**config.mk**
```make
export PLATFORM = asap7
export DESIGN_NAME = imem_loader
export DESIGN_NICKNAME = d
export VERILOG_FILES = /design/src/rtl/imem_loader_pkg.sv /design/src/rtl/imem_loader_byte_packer.sv /design/src/rtl/imem_loader.sv
export SDC_FILE = /design/constraint.sdc
export NUM_CORES = 1
export LEC_CHECK = 0
export BUFFER_PORTS_ARGS = -buffer_cell BUFx2_ASAP7_75t_R
export CORE_ASPECT_RATIO = 0.6
export CORE_MARGIN = 1
export CORE_UTILIZATION = 35
export CORNER = TC
export CTS_CLUSTER_SIZE = 20
export DETAILED_ROUTE_END_ITERATION = 7
export GPL_ROUTABILITY_DRIVEN = 1
export PLACE_DENSITY = 0.65
export SYNTH_ARGS = -nofsm -noshare
export SYNTH_HDL_FRONTEND = slang
export SYNTH_SLANG_ARGS = --single-unit
export TNS_END_PERCENT = 100
```
**constraint.sdc**
```tcl
# times in ps, capacitances in fF
create_clock -name clk -period 440 [get_ports clk]
set_clock_uncertainty 5 [all_clocks]
set_input_delay 110 -clock clk [delete_from_list [all_inputs] [get_ports clk]]
set_output_delay 110 -clock clk [all_outputs]
set_load 5 [all_outputs]
```
**src/rtl/imem_loader_pkg.sv**
```systemverilog
// Shared definitions for the instruction-memory boot loader.
//   state_t   : loader FSM state encoding (3 bits)
//   LEN_BYTES : number of little-endian length bytes that prefix an image
package imem_loader_pkg;

  typedef enum logic [2:0] {
    S_IDLE  = 3'd0,
    S_LEN   = 3'd1,
    S_DATA  = 3'd2,
    S_CSUM  = 3'd3,
    S_DONE  = 3'd4,
    S_ERROR = 3'd5
  } state_t;

  localparam int unsigned LEN_BYTES = 4;
  localparam int unsigned BYTE_W    = 8;
  localparam int unsigned WORD_W    = 32;

endpackage

```
**src/rtl/imem_loader_byte_packer.sv**
```systemverilog
// Little-endian byte-to-word packer.
//   clk, rst_n : clock, async active-low reset
//   en         : write data into lane of the word buffer this cycle
//   lane       : byte lane (0 = bits 7:0)
//   data       : byte to place
//   word_c     : buffered word with the current byte already merged in, so
//                the consumer sees the complete word on the cycle the last
//                byte arrives
module byte_packer
  import imem_loader_pkg::*;
(
  input  logic              clk,
  input  logic              rst_n,
  input  logic              en,
  input  logic [1:0]        lane,
  input  logic [BYTE_W-1:0] data,
  output logic [WORD_W-1:0] word_c
);

  logic [WORD_W-1:0] word;

  // Merge the incoming byte into its lane
  always_comb begin
    word_c = word;
    case (lane)
      2'd0:    word_c[7:0]   = data;
      2'd1:    word_c[15:8]  = data;
      2'd2:    word_c[23:16] = data;
      default: word_c[31:24] = data;
    endcase
  end

  // Lanes hold their value while en is low
  always_ff @(posedge clk or negedge rst_n) begin
    if (!rst_n) begin
      word <= '0;
    end else if (en) begin
      word <= word_c;
    end
  end

endmodule

```
**src/rtl/imem_loader.sv**
```systemverilog
// Boot-time instruction memory loader.
// Accepts a byte stream {N[31:0] LE, N*4 payload bytes, xor checksum} and
// writes the payload words to word addresses 0..N-1, holding the core in
// stall until the image verifies.
//   clk, rst_n        : clock, async active-low reset
//   start             : pulse; begins a load from IDLE, DONE or ERROR
//   in_valid/in_data  : byte stream input, in_ready : byte accepted
//   mem_wn            : one-cycle write strobe per assembled word
//   mem_address       : word address of the write
//   mem_write_data    : word written
//   core_hold         : fetch stall, busy : load in progress
//   done / error      : sticky completion / failure flags
module imem_loader
  import imem_loader_pkg::*;
#(
  parameter int unsigned DEPTH_WORDS = 256,
  parameter int unsigned ADDR_W      = 32
) (
  input  logic              clk,
  input  logic              rst_n,
  input  logic              start,
  input  logic              in_valid,
  input  logic [BYTE_W-1:0] in_data,
  output logic              in_ready,
  output logic              mem_wn,
  output logic [ADDR_W-1:0] mem_address,
  output logic [WORD_W-1:0] mem_write_data,
  output logic              core_hold,
  output logic              busy,
  output logic              done,
  output logic              error
);

  state_t            state;
  logic [1:0]        byte_cnt;
  logic [ADDR_W-1:0] word_cnt;
  logic [ADDR_W-1:0] n_words;
  logic [BYTE_W-1:0] csum;

  logic              xfer_c;
  logic              pack_en_c;
  logic              last_lane_c;
  logic [ADDR_W-1:0] word_cnt_inc_c;
  logic [WORD_W-1:0] word_c;

  assign xfer_c         = in_valid & in_ready;
  assign pack_en_c      = xfer_c & ((state == S_LEN) | (state == S_DATA));
  assign last_lane_c    = (byte_cnt == 2'(LEN_BYTES - 1));
  assign word_cnt_inc_c = word_cnt + ADDR_W'(1);

  // Shared by the length field and the payload words
  byte_packer u_packer (
    .clk    (clk),
    .rst_n  (rst_n),
    .en     (pack_en_c),
    .lane   (byte_cnt),
    .data   (in_data),
    .word_c (word_c)
  );

  // Loader FSM, counters and checksum
  always_ff @(posedge clk or negedge rst_n) begin
    if (!rst_n) begin
      state          <= S_IDLE;
      in_ready       <= 1'b0;
      mem_wn         <= 1'b0;
      mem_address    <= '0;
      mem_write_data <= '0;
      core_hold      <= 1'b1;
      busy           <= 1'b0;
      done           <= 1'b0;
      error          <= 1'b0;
      byte_cnt       <= '0;
      word_cnt       <= '0;
      n_words        <= '0;
      csum           <= '0;
    end else begin
      mem_wn <= 1'b0;
      case (state)
        S_IDLE, S_DONE, S_ERROR: begin
          if (start) begin
            state     <= S_LEN;
            byte_cnt  <= '0;
            word_cnt  <= '0;
            csum      <= '0;
            done      <= 1'b0;
            error     <= 1'b0;
            busy      <= 1'b1;
            core_hold <= 1'b1;
            in_ready  <= 1'b1;
          end
        end
        S_LEN: begin
          if (xfer_c) begin
            byte_cnt <= byte_cnt + 2'd1;
            if (last_lane_c) begin
              if (word_c > WORD_W'(DEPTH_WORDS)) begin
                state    <= S_ERROR;
                error    <= 1'b1;
                busy     <= 1'b0;
                in_ready <= 1'b0;
              end else if (word_c == '0) begin
                state <= S_CSUM;
              end else begin
                state   <= S_DATA;
                n_words <= ADDR_W'(word_c);
              end
            end
          end
        end
        S_DATA: begin
          if (xfer_c) begin
            byte_cnt <= byte_cnt + 2'd1;
            csum     <= csum ^ in_data;
            if (last_lane_c) begin
              mem_wn         <= 1'b1;
              mem_address    <= word_cnt;
              mem_write_data <= word_c;
              word_cnt       <= word_cnt_inc_c;
              if (word_cnt_inc_c == n_words) begin
                state <= S_CSUM;
              end
            end
          end
        end
        S_CSUM: begin
          if (xfer_c) begin
            busy     <= 1'b0;
            in_ready <= 1'b0;
            if (in_data == csum) begin
              state     <= S_DONE;
              done      <= 1'b1;
              core_hold <= 1'b0;
            end else begin
              state <= S_ERROR;
              error <= 1'b1;
            end
          end
        end
        default: begin
          state <= S_IDLE;
        end
      endcase
    end
  end

endmodule
```
==> results of run 1 <==
[worst max-delay path by stage]
stage               depth (start not counted)                   end                    start  slack, ps
floorplan                                  10  state[0]$_DFFE_PN0P_  word_cnt[9]$_DFFE_PN0P_          6
global placement                            9  state[0]$_DFFE_PN0P_  word_cnt[3]$_DFFE_PN0P_         15
detailed placement                          9  state[0]$_DFFE_PN0P_  word_cnt[3]$_DFFE_PN0P_         10
CTS                                         9  state[0]$_DFFE_PN0P_  word_cnt[3]$_DFFE_PN0P_          9
global route                                9  state[0]$_DFFE_PN0P_  word_cnt[0]$_DFFE_PN0P_       -0.5
finish                                      9  state[0]$_DFFE_PN0P_  word_cnt[0]$_DFFE_PN0P_          3
[layer usage]
layer	global-route usage	vias up	share of wire
M7	0	-	0
M6	0	0	0
M5	0.0171	0	0.020
M4	0.0324	73	0.14
M3	0.126	800	0.39
M2	0.248	6037	0.45
M1	-	3738	-
[sequential cells by signal, indices dropped and copies added, names as in the netlist, 2 cells and up]
signal,cells
byte_cnt,2
csum,8
mem_address,32
mem_write_data,32
n_words,32
state,3
u_packer.word,32
word_cnt,32
[cells by family (layout without fill, tap and decap cells)]
group           count (synthesis)  count (layout)  share of synthesized area
simple gates                  305             305                      0.197
compound gates                280             280                      0.208
buf+inv                       202             303                     0.0790
flops                         178             178                      0.469
xor+xnor                       41              41                     0.0459
other cells                     1             178                   0.000304
[power groups by stage]
stage          Combinational, uW  Clock [uW]  Sequential [uW]
5_1_grt                      821         524              642
3_5_place_dp                 783           0              644
4_1_cts                      785         508              636
6_report                     787         504              637
2_1_floorplan                644           0              623
3_3_place_gp                 781           0              642
[area by class of cell]
type	count	area, um2
clock buffers	19	5.55
inverters	126	5.53
clock inverters	13	1.85
well taps	143	4.17
tie cells	178	7.79
flip-flops and latches	178	67.5
fillers	2028	233
multi-input cells	626	64.9
repair buffers	145	12.0
[per-stage QoR]
| step | TNS (ps) | cells | power [uW] | hold slack, ps | utilization |
|---|---|---|---|---|---|
| after detailed placement | 0 | 1395 | 1430 | 53.5 | 0.402 |
| final | 0 | 1428 | 1930 | 40.9 | 0.421 |
| after floorplan | 0 | 1184 | 1270 | 51.0 | - |
| after global routing | -0.475 | 1428 | 1990 | 37.9 | 0.421 |
| after CTS | 0 | 1427 | 1930 | 47.7 | 0.421 |
| after global placement | 0 | 1395 | 1420 | 53.2 | 0.402 |
[timing repair]
item                                    CTS  global route
resized for setup                         0             0
setup buffers                             0             1
endpoints found under the setup margin    0             1
[synth_stat cells (2+ instances only)]
cell         count  area (um2)
BUFx2           69        5.03
OR3x1           32        2.80
OR2x2           24        2.10
XOR2x2          15        2.41
XNOR2x1          2       0.350
NAND2x1         80        7.00
OR4x1           23        2.35
OAI21x1         22        2.57
NOR3x1           4       0.642
AND5x1          12        1.40
AOI21x1         27        3.15
BUFx6f           3       0.437
XNOR2x2         24        3.85
BUFx3            3       0.262
INVx1          126        5.51
AOI211x1         2       0.350
OA211x2          4       0.467
AO22x1           6       0.787
OAI22x1         14        2.04
AO21x1          69        6.04
OR5x1           14        1.63
AND3x1          33        2.89
AO221x1          3       0.437
AND4x1          11        1.12
DFFASRHQNx1    178        67.5
AO32x1          11        1.28
OA21x2         117        11.9
NOR2x1          52        4.55
AND2x2          16        1.40
[worst max-delay path: stages, from the launching register on]
cell and delay, ps:
DFFASRHQNx1 62, OR4x1 56, BUFx3 34, OR4x1 48, XNOR2x1 25, OR4x1 38
OR5x1 47, OR5x1 44, OA33x2 38, OAI22x1 16
==> results_dict.tcl, run 1 <==
set metrics [dict create \
    critPathKind "reg -> reg" \
    timing.rr.end "state[0]$_DFFE_PN0P_" \
    hp-class "in -> async" \
    synthesis.area_um2 144 \
    rrSetupSlack_ps 3 \
    p_switching_uw 762 \
    cp_data_arrival_time_ps 488 \
    drv_cap 0 \
    fin_nets 1284 \
    synth_flop_cell "DFFASRHQNx1" \
    ctsRootBufferMaster "BUFx8" \
    die_x_um 28.2 \
    outcome "completed" \
    row_count 57 \
    drive_gt1_frac 0.300 \
    ioPinCount 82 \
    fin_crit_ps 437 \
    dr_wl_m3_um 1380 \
    synth-seq-area-share 0.469 \
    synthCells 1007 \
    ir_drop_mv 4.29 \
    vias 10600 \
    cts_sinks 178 \
    slew_viol_final 0 \
    final_cell_area_um2 169 \
    track_usage 0.0845 \
    worstPathMaxFanout 8 \
    grt_pass1_vias 8829 \
    core_area_um2 402 \
    overflow 0 \
    cp-end-kind "flop" \
    initial_core_util 0.358 \
    pwr-share-comb 0.408 \
    hold_viol 0 \
    via_per_inst 7.46 \
    async_flop_share 1.00 \
    fin_crit_sh 0.994 \
    p_int_uw 1160 \
    drt-total-wl_um 3530 \
    p_sw_frac 0.395 \
    gp_congestion 0.604 \
    drtIter0Drc 355 \
    worstPathRequired_ps 491 \
    insertion_delay_ps 81 \
    die_h_um 17.7 \
    r2r_start "word_cnt[0]$_DFFE_PN0P_" \
    grt_max_degree 105 \
    rr_worst_depth 9 \
    setup_slack_ps 2.83 \
    placed_cell_area_um2 162 \
    wire_per_inst_um 2.47 \
    ys_ff_latch 178 \
    synth_warnings 1 \
    holdBufCountCts 0 \
    place.port_buffers 81 \
    area_growth_pct 17.7 \
    grt_pass1_wl_um 5260 \
    clkTransAtPathRegs_ps 14 \
    diodes 0 \
    hpwlAfterDp_um 2590 \
    dp_slack_ps 10.3 \
    worstMarginPinSlew_ps 271 \
    leakagePower_uw 0.135 \
    drc 0 \
    syn_area_per_cell_um2 0.143 \
    cts_inserted_buffers 17 \
    p_per_area_nw_per_um2 11400 \
    synth_cell_types 40 \
    wl_m2_um 1580 \
    setup-violations-final 0 \
    fmax_ghz 2.29 \
    final_cell_mix "DFFASRHQNx1, TIEHIx1, INVx1" \
    worstSetupStartpointType "flop" \
    slew_headroom 0.153 \
    cts_max_level 4 \
    seqPwrFrac 0.330 \
    drtAntennaViolNets 0 \
    first_pass_iters 4 \
    wl_m4_um 497 \
    clk_path_buf_depth 2 \
    cts_tree "built" \
    p_clk_frac 0.262 \
    die-area_um2 499 \
]
Note: power is estimated with default switching activity, not from simulation.
==> run 2: changes to the inputs <==
--- a/config.mk
+++ b/config.mk
@@ -13,7 +13,7 @@
 export CTS_CLUSTER_SIZE = 20
 export DETAILED_ROUTE_END_ITERATION = 7
 export GPL_ROUTABILITY_DRIVEN = 1
-export PLACE_DENSITY = 0.65
+export PLACE_DENSITY = 0.63
 export SYNTH_ARGS = -nofsm -noshare
 export SYNTH_HDL_FRONTEND = slang
 export SYNTH_SLANG_ARGS = --single-unit
==> constraint.sdc (replaced) <==
# times in ps, capacitances in fF
create_clock -name clk -period 505 [get_ports clk]
set_clock_uncertainty 5 [all_clocks]
set_input_delay 126.25 -clock clk [delete_from_list [all_inputs] [get_ports clk]]
set_output_delay 126.25 -clock clk [all_outputs]
set_load 5 [all_outputs]
==> results_dict.tcl, run 2 (same netlist as run 1, synthesis figures left out) <==
set metrics [dict create \
    outcome "completed" \
    r2r_start "word_cnt[3]$_DFFE_PN0P_" \
    crit_chain "OR4x1, OR4x2, OR2x4, AND3x1, OR5x1, OR5x1, OA33x2, OAI22x1" \
    hold_viol 0 \
    initial_core_util 0.358 \
    ir_drop_mv 3.18 \
    cts_sinks 178 \
    ctsRootBufferMaster "BUFx8" \
    track_usage 0.0861 \
    dr_wl_m3_um 1410 \
    core_area_um2 402 \
    drc 0 \
    clk_path_buf_depth 2 \
    cts_tree "built" \
    cp_data_arrival_time_ps 523 \
    fmax_ghz 2.12 \
    wl_m4_um 488 \
    fin_nets 1251 \
    drtAntennaViolNets 0 \
    cp-end-kind "flop" \
    worstMarginPinSlew_ps 304 \
    via_per_inst 7.67 \
    final_cell_mix "DFFASRHQNx1, TIEHIx1, INVx1" \
    p_per_area_nw_per_um2 10200 \
    hp-class "in -> async" \
    area_growth_pct 15.4 \
    row_count 57 \
    holdBufCountCts 0 \
    wire_per_inst_um 2.58 \
    grt_max_degree 65 \
    fin_setup_tns_ps 0 \
    fin_crit_sh 0.935 \
    crit_path_start "word_cnt[3]$_DFFE_PN0P_" \
    insertion_delay_ps 81 \
    worstPathRequired_ps 556 \
    cts_resized 0 \
    grt_pass1_vias 8778 \
    setup-violations-final 0 \
    clkTransAtPathRegs_ps 13 \
    cts_max_level 4 \
    cts_inserted_buffers 17 \
    dp_slack_ps 41.1 \
    die_h_um 17.7 \
    fin_crit_ps 472 \
    max_stage_delay_ps 86 \
    die-area_um2 499 \
    critPathKind "reg -> reg" \
    slew_viol_final 0 \
    grt_pass1_wl_um 5330 \
    drive_gt1_frac 0.281 \
    leakagePower_uw 0.129 \
    cp_common_cell "OR5x1" \
    ioPinCount 82 \
    cts_setup_buffers 0 \
    setup_slack_ps 33.0 \
    wl_m2_um 1620 \
    first_pass_iters 4 \
    place.port_buffers 81 \
    diodes 0 \
    vias 10700 \
    slew_headroom 0.0514 \
    drtIter0Drc 333 \
    drt-total-wl_um 3600 \
    rsz0062_at_grt "false" \
    worstPathMaxFanout 15 \
    cpMaxStageDelayCell "OR4x2" \
    drv_cap 0 \
    worstSetupStartpointType "flop" \
    die_x_um 28.2 \
    overflow 0 \
    gp_congestion 0.591 \
    n_fill_cell 1995 \
    hpwlAfterDp_um 2580 \
]
-- run 2: changes by cell type in the layout (fill, tap and decap cells not counted), moves of 2 or more --
cell and delta:
CKINVDCx5p33 -3, BUFx10 +2, BUFx6f -2, BUFx2 +6, BUFx8 +3, INVx5 -3
INVx3 -3, BUFx3 -31
-- run 2: area by class of cell --
| cell class | instances | area, um2 | area share |
|---|---|---|---|
| tie | 178 | 7.79 | 0.0469 |
| timing repair buffer | 112 | 9.01 | 0.0543 |
| clock inverter | 2 | 0.160 | 0.000966 |
| clock buffer | 30 | 6.93 | 0.0417 |
| inverter | 126 | 5.53 | 0.0333 |
| multi-input combinational | 626 | 64.9 | 0.391 |
| tap | 143 | 4.17 | 0.0251 |
| sequential | 178 | 67.5 | 0.407 |
-- run 2: path summary, 6_finish.rpt --
| path | end | slack [ps] | depth (start not counted) |
|---|---|---|---|
| worst max-delay path | state[0]$_DFFE_PN0P_ | 33 | 8 |
| worst min-delay path | mem_write_data[14]$_DFFE_PN0P_ | 44 | 1 |
| worst max register to register | state[0]$_DFFE_PN0P_ | 33 | 8 |
| worst min register to register | mem_write_data[13]$_DFFE_PN0P_ | 53 | 1 |
| max in group asynchronous | mem_address[26]$_DFFE_PN0P_ | 298 | 2 |
| min in group clk | mem_write_data[13]$_DFFE_PN0P_ | 53 | 1 |
-- run 2: power breakdown --
| group | switching (uW) | internal (uW) | leakage [uW] |
|---|---|---|---|
| Combinational | 396 | 279 | 0.0881 |
| Sequential | 77.9 | 481 | 0.0303 |
| Clock | 171 | 281 | 0.0106 |
| Total | 644 | 1040 | 0.129 |
-- run 2: stage by stage --
step / utilization / power [uW] / cell area [um2] / hold slack [ps] / std cells
after floorplan: - / 1100 / 152 / 51.0 / 1184
after global placement: 0.395 / 1230 / 159 / 53.0 / 1363
after detailed placement: 0.395 / 1240 / 159 / 53.4 / 1363
after CTS: 0.413 / 1690 / 166 / 49.5 / 1395
after global routing: 0.413 / 1740 / 166 / 39.4 / 1395
final: 0.413 / 1690 / 166 / 43.8 / 1395
-- run 2: worst max-delay path: cells and delay by family, from the launching register on --
kind | cells | cell delay (ps)
DFF | 1 | 60
and+or+nand+nor | 6 | 319
AOI/OAI and AO/OA | 2 | 54
-- run 2: routing by layer --
metal / vias up / global-route usage / share of wire
M3: 812 / 0.130 / 0.39
M1: 3673 / - / -
M7: - / 0 / 0
M6: 0 / 0 / 0
M4: 79 / 0.0367 / 0.14
M2: 6134 / 0.247 / 0.45
M5: 0 / 0.0180 / 0.022
